### src/rtl/legv8_pkg.sv
// Shared LEGv8 encoding definitions: operation selector, opcode constants
// and immediate range helpers used by the encoder.
package legv8_pkg;

  typedef enum logic [1:0] {
    OP_LDUR = 2'd0,
    OP_STUR = 2'd1,
    OP_CBZ  = 2'd2,
    OP_RSVD = 2'd3
  } enc_op_t;

  localparam logic [10:0] OPC_LDUR = 11'b11111000010;
  localparam logic [10:0] OPC_STUR = 11'b11111000000;
  localparam logic [7:0]  OPC_CBZ  = 8'b10110100;

  localparam int unsigned ENC_W = 33;

  // A value fits a signed N-bit field when every bit above the field's sign bit copies it.
  function automatic logic fits_d9(input logic [63:0] imm);
    return imm[63:8] == {56{imm[8]}};
  endfunction

  function automatic logic fits_cb19(input logic [63:0] imm);
    return imm[63:18] == {46{imm[18]}};
  endfunction

endpackage

### src/rtl/enc_fifo.sv
// Registered-flag FIFO holding encoded words; full/valid come straight from
// flops so in_ready and out_valid are glitch-free registered outputs.
module enc_fifo #(
  parameter int unsigned DEPTH = 2,
  parameter int unsigned WIDTH = 33
) (
  input  logic             clk,
  input  logic             rst_n,
  input  logic             push_i,
  input  logic [WIDTH-1:0] push_data_i,
  input  logic             pop_i,
  output logic             full_o,
  output logic             valid_o,
  output logic [WIDTH-1:0] data_o
);

  localparam int unsigned PW = $clog2(DEPTH);
  localparam int unsigned CW = PW + 1;

  logic [WIDTH-1:0] mem_q [DEPTH];
  logic [PW-1:0]    wr_ptr_q, wr_ptr_d;
  logic [PW-1:0]    rd_ptr_q, rd_ptr_d;
  logic [CW-1:0]    count_q, count_d;
  logic             valid_q, valid_d;
  logic             full_q, full_d;
  logic             push_ok_s;
  logic             pop_ok_s;

  // A push while full is refused even if a pop happens the same edge.
  assign push_ok_s = push_i & ~full_q;
  assign pop_ok_s  = pop_i & valid_q;

  always_comb begin
    wr_ptr_d = wr_ptr_q;
    rd_ptr_d = rd_ptr_q;
    count_d  = count_q;
    if (push_ok_s) begin
      wr_ptr_d = wr_ptr_q + PW'(1);
    end else begin
      wr_ptr_d = wr_ptr_q;
    end
    if (pop_ok_s) begin
      rd_ptr_d = rd_ptr_q + PW'(1);
    end else begin
      rd_ptr_d = rd_ptr_q;
    end
    case ({push_ok_s, pop_ok_s})
      2'b10:   count_d = count_q + CW'(1);
      2'b01:   count_d = count_q - CW'(1);
      default: count_d = count_q;
    endcase
    valid_d = (count_d != CW'(0));
    full_d  = (count_d == CW'(DEPTH));
  end

  always_ff @(posedge clk or negedge rst_n) begin
    if (!rst_n) begin
      wr_ptr_q <= PW'(0);
      rd_ptr_q <= PW'(0);
      count_q  <= CW'(0);
      valid_q  <= 1'b0;
      full_q   <= 1'b0;
    end else begin
      wr_ptr_q <= wr_ptr_d;
      rd_ptr_q <= rd_ptr_d;
      count_q  <= count_d;
      valid_q  <= valid_d;
      full_q   <= full_d;
    end
  end

  // Storage is cleared too so the head reads as zero after reset.
  always_ff @(posedge clk or negedge rst_n) begin
    if (!rst_n) begin
      for (int i = 0; i < int'(DEPTH); i++) begin
        mem_q[i] <= '0;
      end
    end else if (push_ok_s) begin
      mem_q[wr_ptr_q] <= push_data_i;
    end
  end

  assign full_o  = full_q;
  assign valid_o = valid_q;
  assign data_o  = mem_q[rd_ptr_q];

endmodule

### src/rtl/imm_encoder.sv
// Packs LDUR/STUR/CBZ requests into 32-bit LEGv8 words with range checking,
// buffers them in a small FIFO and keeps saturating accept/error counters.
module imm_encoder
  import legv8_pkg::*;
#(
  parameter int unsigned DEPTH = 2
) (
  input  logic        clk,
  input  logic        reset,
  input  logic        in_valid,
  output logic        in_ready,
  input  enc_op_t     in_op,
  input  logic [63:0] in_imm,
  input  logic [4:0]  in_rn,
  input  logic [4:0]  in_rt,
  output logic        out_valid,
  input  logic        out_ready,
  output logic [31:0] out_instr,
  output logic        out_err,
  output logic [15:0] enc_count,
  output logic [15:0] err_count
);

  logic [31:0]      instr_s;
  logic             err_s;
  logic             accept_s;
  logic             fifo_full_s;
  logic             fifo_valid_s;
  logic [ENC_W-1:0] fifo_data_s;
  logic [15:0]      enc_count_q, enc_count_d;
  logic [15:0]      err_count_q, err_count_d;

  // Out-of-range immediates still pack their truncated low bits; only the flag marks them.
  always_comb begin
    instr_s = 32'h0;
    err_s   = 1'b0;
    case (in_op)
      OP_LDUR: begin
        instr_s = {OPC_LDUR, in_imm[8:0], 2'b00, in_rn, in_rt};
        err_s   = ~fits_d9(in_imm);
      end
      OP_STUR: begin
        instr_s = {OPC_STUR, in_imm[8:0], 2'b00, in_rn, in_rt};
        err_s   = ~fits_d9(in_imm);
      end
      OP_CBZ: begin
        instr_s = {OPC_CBZ, in_imm[18:0], in_rt};
        err_s   = ~fits_cb19(in_imm);
      end
      default: begin
        instr_s = 32'h0;
        err_s   = 1'b1;
      end
    endcase
  end

  assign accept_s = in_valid & ~fifo_full_s;

  always_comb begin
    enc_count_d = enc_count_q;
    err_count_d = err_count_q;
    if (accept_s && (enc_count_q != 16'hFFFF)) begin
      enc_count_d = enc_count_q + 16'd1;
    end else begin
      enc_count_d = enc_count_q;
    end
    if (accept_s && err_s && (err_count_q != 16'hFFFF)) begin
      err_count_d = err_count_q + 16'd1;
    end else begin
      err_count_d = err_count_q;
    end
  end

  always_ff @(posedge clk or negedge reset) begin
    if (!reset) begin
      enc_count_q <= 16'h0;
      err_count_q <= 16'h0;
    end else begin
      enc_count_q <= enc_count_d;
      err_count_q <= err_count_d;
    end
  end

  enc_fifo #(
    .DEPTH (DEPTH),
    .WIDTH (ENC_W)
  ) u_fifo (
    .clk         (clk),
    .rst_n       (reset),
    .push_i      (accept_s),
    .push_data_i ({err_s, instr_s}),
    .pop_i       (out_ready),
    .full_o      (fifo_full_s),
    .valid_o     (fifo_valid_s),
    .data_o      (fifo_data_s)
  );

  assign in_ready  = ~fifo_full_s;
  assign out_valid = fifo_valid_s;
  assign out_err   = fifo_data_s[32];
  assign out_instr = fifo_data_s[31:0];
  assign enc_count = enc_count_q;
  assign err_count = err_count_q;

endmodule

### config.mk
export PLATFORM = ihp-sg13g2
export DESIGN_NAME = imm_encoder
export DESIGN_NICKNAME = d
export VERILOG_FILES = /design/src/rtl/legv8_pkg.sv /design/src/rtl/enc_fifo.sv /design/src/rtl/imm_encoder.sv
export SDC_FILE = /design/constraint.sdc
export NUM_CORES = 1
export LEC_CHECK = 0
export BUFFER_PORTS_ARGS = -buffer_cell sg13g2_buf_2
export CORE_UTILIZATION = 40
export CTS_CLUSTER_SIZE = 6
export DETAILED_ROUTE_END_ITERATION = 12
export HOLD_SLACK_MARGIN = 0.02
export PLACE_DENSITY = 0.77
export RECOVER_POWER = 25
export SYNTH_ARGS = -nofsm -noshare
export SYNTH_HDL_FRONTEND = slang
export SYNTH_SLANG_ARGS = --single-unit
### constraint.sdc
create_clock -name clk -period 1.5 [get_ports clk]
set_input_delay 0.3 -clock clk [delete_from_list [all_inputs] [get_ports clk]]
set_output_delay 0.3 -clock clk [all_outputs]
set_load 0.02 [all_outputs]
======== Word-level counts from Yosys, hierarchy flattened ========
Cells that the tools add are included.
operators by class
  add/sub/neg operators ................... 6
  $lt $le $gt $ge ......................... 3
  equal/unequal tests ..................... 9
  mux-type cells .......................... 9
  bitwise operators ....................... 8
  reductions and logical operators ........ 7
operators by type and width
  kind                                                                          count
  33-bit two-way mux                                                            4
  32-bit one-hot mux with 3 select lines                                        1
  66-bit bitwise mux                                                            1
  55-bit equality test                                                          1
  45-bit equality test                                                          1
  33-bit demux with 1-bit select                                                1
  16-bit by 1-bit adder with 16-bit output, second input constant               2
  16-bit != test, second input constant                                         2
  2-bit equality test, second input constant                                    3
  2-bit by 1-bit equality test with 1-bit output, second input constant         2
  2-bit >= comparator, second input constant                                    2
  1-bit logical AND                                                             4
  1-bit NOT with 2-bit output                                                   2
  2-bit one-hot mux with 2 select lines                                         1
  1-bit bitwise AND                                                             3
  1-bit NOT                                                                     3
  1-bit adder, second input constant                                            2
  2-bit by 1-bit adder with 2-bit output, second input constant                 1
  2-bit zero test                                                               1
  2-bit by 1-bit less-than comparator with 1-bit output, second input constant  1
  1-bit one-hot mux with 2 select lines                                         1
  2-bit nonzero test                                                            1
  2-bit OR reduction                                                            1
  2-bit by 1-bit subtractor with 2-bit output, second input constant            1
word-level totals
  register bits ........................... 104
  output and inout bits ................... 67
  logic and storage cells ................. 51

======== Longest topological paths before layout ========
Gate-level depths: netlist of the first run.
  word-level depth ........................ 6
  gate-level depth with buffers ........... 10

======== Cells and area by module ========
From an unflattened synthesis of the first run, not the netlist that was laid out.
second synthesis, totals
  cells, all modules ...................... 416
  area, all modules ....................... 9283.8 um^2
by module, submodules not included
  module       times used  cells each  area an instance (um^2)
  enc_fifo     1           200         5800.6
  imm_encoder  1           216         3483.1

======== Worst setup path after synthesis of the first run ========
Ideal clock, no wire load.
  kind .................................... in2reg
  start point ............................. in in_imm[24]
  end point ............................... reg err_count_q[1], in the netlist err_count[1]
  arrival ................................. 1.199 ns
  data required time ...................... 1.374 ns
  path slack .............................. 0.175 ns
  stages on the path ...................... 9
  buffers on the path ..................... 2
  cell sequence ........................... nor4_1 > nand3b_1 > a21oi_2 > a21oi_1 > o21ai_1 > buf_8 > buf_8 > nor3_2 > xor2_1
between the ends
  word-level cells in the longest chain between the ends .. 5
  elaborated cells between the ends (all ways) .. 7
  those cells by class .................... eq/ne (2); mux (1); bitwise (2); reduce/logical (2)
RTL lines
  item                                                                 line                                                     source
  from (decl)                                                          imm_encoder.sv:13                                        input logic [63:0] in_imm,
  55-bit equality test / 45-bit equality test (equally long branches)  legv8_pkg.sv:20, legv8_pkg.sv:24
  1-bit NOT (on tied branches)                                         imm_encoder.sv:40, imm_encoder.sv:44, imm_encoder.sv:48
  1-bit one-hot mux with 2 select lines *                              imm_encoder.sv:37                                        case (in_op)
  1-bit logical AND * (2 in a row)                                     imm_encoder.sv:67                                        if (accept_s && err_s && (err_count_q != 16'hFFFF)) begin
  to (signal assigned)                                                 imm_encoder.sv:80                                        err_count_q <= err_count_d;
  to (decl)                                                            imm_encoder.sv:31                                        logic [15:0] err_count_q, err_count_d;
Mark *: on every way between the ends. The rest lies on a longest branch, timed or not.
A chain may end at the register's enable or synchronous reset.

======== Final worst setup path of the first run ========
  start point ............................. reg err_count_q[0], in the netlist err_count[0]
  end point ............................... reg err_count_q[10], in the netlist err_count[10]
between the ends
  word-level cells in the longest chain between the ends .. 2
  elaborated cells between the ends (all ways) .. 3
  those cells by class .................... add/sub (1); eq/ne (1); reduce/logical (1)
RTL lines
  item
  branches (longest 2 deep; another with 16-bit by 1-bit adder with 16-bit output)
Parallel ways; which one is timed is not known.

==> results.md, run 1 <==
- Worst min path class: in2reg
- Worst path required time: 1.67 ns
- Post-synth top area cell: dfrbpq_1
- Max Clock Freq: 711 MHz
- Antenna viol nets, final: 0
- First-pass detailed-route iteration total: 4
- Initial Utilization: 0.416
- # IOs: 147
- MaxCap Viol Count: 0
- Vias per cell: 6.18
- Die W: 180 microns
- Placed cell area: 0.0100 sq mm
- Fillcell total: 1109
- GRT overflow: 0
- Post-synthesis sequential area ratio: 0.547
- Crit Path Category: reg2reg
- Worst slew pin tran: 0.340 ns
- Tap cells: 0
- DIE AREA: 0.0324 sq mm
- Post-detail-place hpwl: 14.8 mm
- Reg2Reg Depth: 9
- Starting DRT DRC Count: 165
- Antenna Cells: 0
- Largest net degree at the start of global routing: 17
- Vias in the first global route: 4315
- Clk root buf: buf_8
- DR WL/cell: 27.9 microns
- Dpl ws: -0.148 ns
- Setup crit end kind: register
- Total GRT Usage: 0.0769
- Final Setup Violations: 0
- Die H: 180 microns
- Crit path launch type: register
- Max-fanout violation count: 1
- Clock sink count: 94
- Htree depth: 4
- Failing checks: fanout limit
- Cell count after synthesis: 459
- Slew headroom: 0.864
- Initial antenna violation count: 0
- Area of the multi-input gates: 0.00344 sq mm
- DRT Wirelength: 18.4 mm
- Worst VDD drop: 9.27 mV
- Input/output buffers: 144
- TritonCTS Buffers: 17
- Fin. Hold Viols: 0
- First-pass GRT wire length: 29.0 mm
- CTS tree: done
- Fin nets: 740
- Largest cells by area after synthesis: dfrbpq_1 (55%), mux2_1 (7.1%), nand2_1 (6.5%)
- Commonest non-fill, non-tap cell in the layout: buf_2
- Clock tree buffer depth: 2
- Core box area: 0.0202 sq mm
- RePlAce Congestion: 0.614
- Clock transition at path regs: 0.03 ns
- Yosys warning total: 1
- FF+latch area: 0.00461 sq mm
- Post-route DRC: 0
- Period minus WS final: 1.41 ns
- Layout Skew: 0.0177 ns
- LEAKAGE: 0.660 uW
- Period utilization: 0.937
- Synth cell types: 31
- Most frequent cells in the layout: buf_2 (149), dfrbpq_1 (93), nand2_1 (75)
- Area growth from synthesis to layout: 29.0%
- Avg Cell Area, Syn: 18.3 sq um
- Latest clock arrival within the worst-skew pair: 0.30 ns
- Via count: 4079
- Post-route cell area: 0.0109 sq mm
- Post-synthesis register bit count: 94
- Pwr dens: 920 mW/mm^2
- Critical path's slowest cell: dfrbpq_1
- Max stage delay on crit path: 0.22 ns
- Final core utilization: 0.537
- CP cell instances: and4_1, nand2_2, nor2_2, nand3_1, o21ai_1, buf_4, buf_2, nor4_1, xor2_1
- Synth top area share: 0.547
- Critical Path AT: 1.58 ns
- Fin worst setup slack: 0.0942 ns
- Row count: 37
- Netlist Area Pre-Place: 0.00841 sq mm
- Slew Limit Fails: 0
- Layout cell share with drive strength beyond 1: 0.294
- Hold path cells: 3
- Crit Path Max Fanout: 7
- Status: complete, but fails checks
-- where the power goes --
| part | total, uW | switching [uW] | internal (uW) |
|---|---|---|---|
| clock network | 2340 | 737 | 1600 |
| logic | 2660 | 1420 | 1240 |
| registers | 4980 | 361 | 4620 |
-- area by class of cell --
type | count | area share
Tie cell | 2 | 0.00134
Multi-Input combinational cell | 318 | 0.317
Timing Repair Buffer | 213 | 0.180
Clock buffer | 17 | 0.0691
Sequential cell | 94 | 0.425
Clock inverter | 2 | 0.00100
Inverter | 14 | 0.00702
-- sequential cells by signal, indices dropped and copies added, names as in the netlist --
signal,flops
u_fifo.mem_q,56
err_count,16
u_fifo.count_q,2
u_fifo.full_o,1
u_fifo.valid_o,1
enc_count,16
u_fifo.wr_ptr_q,1
u_fifo.rd_ptr_q,1
-- synthesized netlist by cell type --
cell	n
nand2_1	75
nor2b_1	3
nand3b_1	1
nor3_1	8
tielo	1
nand3_1	13
xnor2_1	16
a21oi_1	8
a22oi_1	14
nand2_2	1
nor4_1	18
nor3_2	7
nor2_2	2
o21ai_1	55
nor4_2	2
and2_1	2
a21o_1	1
inv_1	14
and4_1	6
nand4_1	18
a21oi_2	2
buf_1	23
nand2b_1	3
buf_2	6
mux2_1	33
buf_8	3
or2_1	1
dfrbpq_1	94
xor2_1	16
and3_1	2
nor2_1	11
-- per-stage QoR --
step                setup TNS (ns)  std cells  total power [uW]  hold slack [ns]
finish                           0        660              9980            0.196
global route              -0.00864        660             10500            0.178
CTS                              0        654             10100            0.178
detailed placement           -1.58        635              7690            0.275
global placement            -0.524        635              7600            0.271
floorplan                        0        460              6550            0.262
-- final timing paths --
check,slack (ns),endpoint,startpoint
hold reg to reg,0.28,u_fifo.mem_q[40],u_fifo.mem_q[40]
max in group asynchronous,0.71,enc_count[15],reset
setup / recovery,0.09,err_count[10],err_count[0]
min in group asynchronous,0.44,u_fifo.mem_q[21],reset
hold / removal,0.20,u_fifo.mem_q[37],in_rt[4]
setup reg to reg,0.09,err_count[10],err_count[0]
-- cells by family after synthesis --
group	Yosys count	share of synthesized area
and+or+nand+nor	173	0.191
buffers and inverters	46	0.0438
other	1	0.000863
DFF	94	0.547
muxes	33	0.0712
xor gates and xnor gates	32	0.0552
AOI/OAI and AO/OA	80	0.0909
-- critical path, delay by kind of cell, from the launching register on --
| family | cells | cell delay (ns) |
|---|---|---|
| XOR/XNOR | 1 | 0.11 |
| AO/OA/AOI/OAI | 1 | 0.14 |
| AND/OR/NAND/NOR | 5 | 0.58 |
| buffers and inverters | 2 | 0.23 |
| flip-flops | 1 | 0.22 |
-- per-layer routing --
metal,routed length (microns),global-route usage
Metal4,496,0.000823
Metal2,10000,0.200
Metal5,17,0
Metal3,7850,0.116
-- what timing repair did --
| action | 4_1_cts | 5_1_grt |
|---|---|---|
| gates resized for setup | 0 | 3 |
| hold buffers | 0 | 0 |
| setup endpoints to repair | 0 | 24 |
| setup buffers | 0 | 6 |
(Power assumes the default switching activity.)
==> inputs of run 2 (changes only) <==
Settings changed: ABC_AREA from default to 1, CORE_UTILIZATION 40 to 54, PLACE_DENSITY 0.77 to 0.94.
==> run 2 against run 1 <==
Effect of this change: the run ends with fanout limit, setup timing unresolved; flip-flop and latch count did not move; critical path type unchanged; global-route usage rose by 2.7 points; largest cell class unchanged; clock skew fell by 0.012 ns; sequential share of layout area shrank 3.1 points; synthesized cell count increased by 32%; non-clock buffer count increased by 37; routed wire length is 18% higher.
==> results.md, run 2 <==
- Status: complete, but fails checks
- Failing checks: fanout limit, setup timing
- Fin. Hold Viols: 0
- Yosys warning total: 1
- Metal3 routed WL: 8.33 mm
- Vias per cell: 6.02
- Non-filler instance count after layout: 854
- Via count: 5140
- Core box area: 0.0167 sq mm
- Top reg by flops: u_fifo.mem_q
- Vias in the first global route: 5055
- Avg Cell Area, Syn: 15.2 sq um
- Input/output buffers: 144
- Clock power share: 0.162
- Synth top area share: 0.500
- Area growth from synthesis to layout: 27.3%
- Crit Path Category: reg2reg
- Largest net degree at the start of global routing: 17
- Clock sink count: 94
- Combinational power share: 0.316
- Post-Place Cells: 790
- Count leader, synth: dfrbpq_1
- Worst path required time: 1.72 ns
- Max-fanout violation count: 1
- Predominant post-synthesis flop cell: dfrbpq_1
- Max FFs per register: 56
- Die H: 166 microns
- Antenna Cells: 0
- Total GRT Usage: 0.104
- RePlAce Congestion: 0.634
- Max Clock Freq: 618 MHz
- Fin worst setup slack: -0.119 ns
- Initial Utilization: 0.551
- Tap cells: 0
- Period utilization: 1.08
- Initial antenna violation count: 0
- Period minus WS final: 1.62 ns
- Worst slew pin tran: 0.241 ns
- Area of the multi-input gates: 0.00412 sq mm
- Row count: 34
- Clock tree buffer depth: 2
- Post-synth top area cell: dfrbpq_1
- Antenna viol nets, final: 0
- Die W: 166 microns
- Pwr dens: 808 mW/mm^2
- Worst min path class: in2reg
- LEAKAGE: 0.394 uW
- Total power: 9480 uW
- Slew Limit Fails: 0
- TritonCTS Buffers: 17
- Pint: 6820 uW
- Most frequent cells in the layout: buf_2 (154), buf_1 (101), dfrbpq_1 (87)
- # IOs: 147
- Switching Share: 0.281
- Critical Path AT: 1.84 ns
- Psw: 2660 uW
- Crit path launch type: register
- CTS tree: done
- Fin nets: 922
- Starting DRT DRC Count: 350
- First-pass GRT wire length: 33.5 mm
- Post-route DRC: 0
- Post-synth top cells: dfrbpq_1 (94), nand2_1 (88), nor2_1 (62), nand3_1 (61), inv_1 (57)
- Slew headroom: 0.904
- DR WL Metal4: 1.27 mm
- Layout Skew: 0.00565 ns
- Final Setup Violations: 17
- Synth cell types: 29
- MaxCap Viol Count: 0
- Post-synthesis register bit count: 94
- Commonest non-fill, non-tap cell in the layout: buf_2
- FF+latch area: 0.00462 sq mm
- Crit Path Max Fanout: 6
- Routed length on Metal2: 12.1 mm
- DRT Wirelength: 21.7 mm
- Netlist Area Pre-Place: 0.00922 sq mm
- Worst VDD drop: 13.9 mV
- Fillcell total: 776
- Post-synthesis sequential area ratio: 0.500
- Clock transition at path regs: 0.04 ns
- GRT overflow: 0
- Clk root buf: buf_4
- Seq pwr share: 0.522
- Latest clock arrival within the worst-skew pair: 0.34 ns
- Post-detail-place hpwl: 16.5 mm
- First-pass detailed-route iteration total: 4
- Htree depth: 4
- DIE AREA: 0.0274 sq mm
- Layout cell share with drive strength beyond 1: 0.299
- Cell count after synthesis: 608
- RSZ-0062 raised after global routing: yes
- Setup crit end kind: register
- DR WL/cell: 25.4 microns
- Largest cells by area after synthesis: dfrbpq_1 (50%), nand2_1 (6.9%), nand3_1 (6.0%)
==> run 2: cell count changes after synthesis, sizes merged, moves of 6 or more <==
cell   delta
nor4     -13
nand2    +36
nand4    -10
mux2     -12
nor2b     +9
inv      +43
xor2      -9
nor2     +50
o21ai    -19
and4      -6
nand3    +48
a21oi    +33
==> run 2: layout make-up <==
type                    instances  area share
multi-input cells             420       0.351
repair buffers                250       0.186
tie cells                       2     0.00124
clock inverters                 2    0.000928
flip-flops and latches         94       0.394
clock buffers                  29      0.0408
inverters                      57      0.0268
==> run 2: per-stage QoR <==
| step | utilization | hold WS [ns] | setup WS [ns] | cell area, sq um | setup TNS (ns) |
|---|---|---|---|---|---|
| floorplan | - | 0.268 | -0.168 | 9270 | -3.75 |
| global placement | 0.648 | 0.280 | 0.0339 | 10800 | 0 |
| detailed placement | 0.648 | 0.287 | -0.0907 | 10800 | -0.802 |
| CTS | 0.687 | 0.132 | 0.00586 | 11500 | 0 |
| global route | 0.702 | 0.110 | -0.232 | 11700 | -5.15 |
| finish | 0.702 | 0.150 | -0.119 | 11700 | -1.42 |
==> run 2: cells by family after synthesis <==
logic type	share of synthesized area
other	0.000787
AND/OR/NAND/NOR	0.266
XOR/XNOR	0.0299
AO/OA/AOI/OAI	0.0942
flip-flops	0.500
multiplexers	0.0413
buffers and inverters	0.0681
==> run 2: what timing repair did <==
item,CTS,global route
setup endpoints to repair,29,37
gates resized for setup,7,40
pin swaps,5,15
cloned,0,0
hold buffers,0,0
setup buffers,20,19
hold endpoints to repair,0,0
==> run 2: worst max-delay path, cell delays in order, from the launching register on <==
cell      delay (ns)
dfrbpq_2        0.21
nand2_2         0.07
nor3_2          0.12
nand4_1         0.19
nor3_2          0.15
nand4_1         0.12
buf_2           0.12
nor2b_2         0.06
nand3_1         0.17
nand2_2         0.10
buf_8           0.10
nand2_2         0.06
nand2_2         0.04
==> run 2: worst paths after layout <==
kind | startpoint | slack, ns | endpoint | depth (start not counted)
min | in_rt[0] | 0.15 | u_fifo.mem_q[33] | 3
max in group asynchronous | reset | 0.73 | u_fifo.mem_q[33] | 3
max reg2reg | enc_count[1] | -0.12 | enc_count[11] | 12
min reg2reg | err_count[3] | 0.30 | err_count[3] | 2
min in group asynchronous | reset | 0.38 | u_fifo.mem_q[23] | 2
max | enc_count[1] | -0.12 | enc_count[11] | 12
==> run 2: power groups by stage <==
| stage | Combinational [uW] | Clock [uW] | Sequential, uW |
|---|---|---|---|
| after floorplan | 1720 | 0 | 4960 |
| after global placement | 2720 | 0 | 4940 |
| after detailed placement | 2830 | 0 | 4980 |
| after CTS | 2880 | 1560 | 4950 |
| after global routing | 3280 | 1670 | 5010 |
| final | 3000 | 1540 | 4950 |
==> run 2: routing by layer <==
layer,GRT usage,up-vias,share of wire
Metal1,-,2560,-
Metal2,0.290,2353,0.56
Metal3,0.140,227,0.38
Metal4,0.00478,0,0.058
Metal5,0,-,0
==> inputs of run 3 (changes only) <==
Settings changed: GPL_TIMING_DRIVEN from default to 0.
==> run 3 against run 2 <==
Effect of this change: the run still ends with fanout limit, setup timing unresolved; fmax decreased by 2.1%; hold slack got worse by 0.010 ns; routed wire length increased by 7.0%; power increased by 2.8%; critical path depth increased by 2; critical endpoint is now err_count[12]; utilization increased by 2.1 points; register-to-register slack got worse by 0.03 ns; final area increased by 3.1%; clock skew increased by 0.0011 ns; flip-flop and latch count unchanged.
==> results.md, run 3 (synthesized netlist as in run 2, its figures left out) <==
- Status: complete, but fails checks
- Failing checks: fanout limit, setup timing
- Combinational power share: 0.335
- Worst path required time: 1.72 ns
- Antenna viol nets, final: 0
- Hold_sp: in_rt[3]
- Fillcell total: 740
- MaxCap Viol Count: 0
- Antenna Cells: 0
- Slew headroom: 0.901
- Worst setup startpoint: err_count[1]
- Die H: 166 microns
- Crit Path Max Fanout: 3
- Worst slew pin tran: 0.247 ns
- Fin nets: 951
- Pint: 6930 uW
- Layout Skew: 0.00680 ns
- LEAKAGE: 0.380 uW
- Vias per cell: 5.99
- Switching Share: 0.289
- Psw: 2810 uW
- Clock transition at path regs: 0.04 ns
- RR Startpoint: err_count[1]
- Pwr dens: 806 mW/mm^2
- Crit path launch type: register
- First-pass GRT wire length: 35.8 mm
- Metal3 routed WL: 9.48 mm
- Clock sink count: 94
- GRT overflow: 0
- Initial Utilization: 0.551
- Total GRT Usage: 0.114
- Post-detail-place hpwl: 17.2 mm
- Via count: 5292
- Crit Path Category: reg2reg
- CTS tree: done
- Latest clock arrival within the worst-skew pair: 0.34 ns
- Post-route DRC: 0
- Most frequent cells in the layout: buf_2 (154), buf_1 (122), dfrbpq_1 (86)
- Worst VDD drop: 18.4 mV
- Layout cell share with drive strength beyond 1: 0.293
- Routed length on Metal2: 12.0 mm
- Max-fanout violation count: 1
- Core box area: 0.0167 sq mm
- Max FFs per register: 56
- Period minus WS final: 1.65 ns
- Clk root buf: buf_4
- Starting DRT DRC Count: 339
- Clock power share: 0.159
- Row count: 34
- Post-Place Cells: 793
- Initial antenna violation count: 0
- DR WL Metal4: 1.77 mm
- # IOs: 147
- Non-filler instance count after layout: 883
- Area growth from synthesis to layout: 31.2%
- Top reg by flops: u_fifo.mem_q
- Vias in the first global route: 5227
- RePlAce Congestion: 0.608
- Input/output buffers: 143
- Die W: 166 microns
- Htree depth: 4
- Setup TNS: -2.41 ns
- DIE AREA: 0.0274 sq mm
- Setup crit end kind: register
- Commonest non-fill, non-tap cell in the layout: buf_2
- DRT Wirelength: 23.2 mm
- TritonCTS Buffers: 17
- Final core utilization: 0.723
- First-pass detailed-route iteration total: 4
- DR WL/cell: 26.3 microns
- Tap cells: 0
- Seq pwr share: 0.506
- Final Setup Violations: 30
- Worst min path class: in2reg
- Period utilization: 1.10
- Slew Limit Fails: 0
- Largest net degree at the start of global routing: 17
- Fin. Hold Viols: 0
- Clock tree buffer depth: 2
- Max Clock Freq: 605 MHz
- RSZ-0062 raised after global routing: yes
- Critical Path AT: 1.87 ns
- Fin worst setup slack: -0.153 ns
==> run 3: metal layers <==
layer / GRT usage / part of all wire / up-vias
Metal1: - / - / 2625
Metal5: 0 / 0.00060 / -
Metal3: 0.161 / 0.41 / 257
Metal2: 0.301 / 0.51 / 2404
Metal4: 0.0110 / 0.076 / 6
==> run 3: metrics by stage <==
step	hold WS [ns]	instance area (sq um)	power [uW]	setup WS, ns
after floorplan	0.268	9270	6680	-0.168
after global placement	0.281	10600	7680	-0.329
after detailed placement	0.285	10900	7900	-0.659
after CTS	0.126	11900	9670	-0.0274
after global routing	0.114	12100	10200	-0.267
final	0.139	12100	9750	-0.153
==> run 3: final timing paths <==
kind / depth (start not counted) / slack, ns / endpoint
min: 3 / 0.14 / u_fifo.mem_q[36]
min reg2reg: 1 / 0.30 / u_fifo.wr_ptr_q
max: 14 / -0.15 / err_count[12]
min in group asynchronous: 2 / 0.34 / u_fifo.mem_q[65]
max in group asynchronous: 5 / 0.36 / u_fifo.mem_q[10]
max reg2reg: 14 / -0.15 / err_count[12]
==> run 3: critical path, cell delays in order, from the launching register on <==
cell      delay, ns
dfrbpq_2       0.19
nand2_2        0.06
nor3_2         0.14
nand4_1        0.18
buf_1          0.12
nor3_2         0.11
nand3_1        0.14
buf_1          0.10
buf_2          0.08
nor2_2         0.08
buf_1          0.09
nor2_1         0.04
nor2_1         0.06
nand3_1        0.10
nand2_2        0.05
==> run 3: cell type report <==
cell class	instances	area, sq um	share of cell area
Inverter	57	314	0.0260
Tie cell	2	14.5	0.00120
Clock buffer	29	479	0.0396
Sequential cell	94	4620	0.382
Multi-Input combinational cell	420	4100	0.339
Buffer	33	299	0.0248
Timing Repair Buffer	246	2260	0.187
Clock inverter	2	10.9	0.000900
==> run 3: power by group through the flow <==
stage          registers (uW)  logic, uW  clock network, uW
6_report                 4930       3260               1550
5_1_grt                  4990       3560               1670
4_1_cts                  4910       3200               1570
3_5_place_dp             4980       2920                  0
3_3_place_gp             4940       2730                  0
2_1_floorplan            4960       1720                  0
==> run 3: repair_timing <==
action | CTS | global route
hold buffers | 0 | 0
cloned | 0 | 0
endpoints found under the setup margin | 77 | 62
pin swaps | 25 | 24
gates resized for setup | 46 | 26
setup buffers | 61 | 15
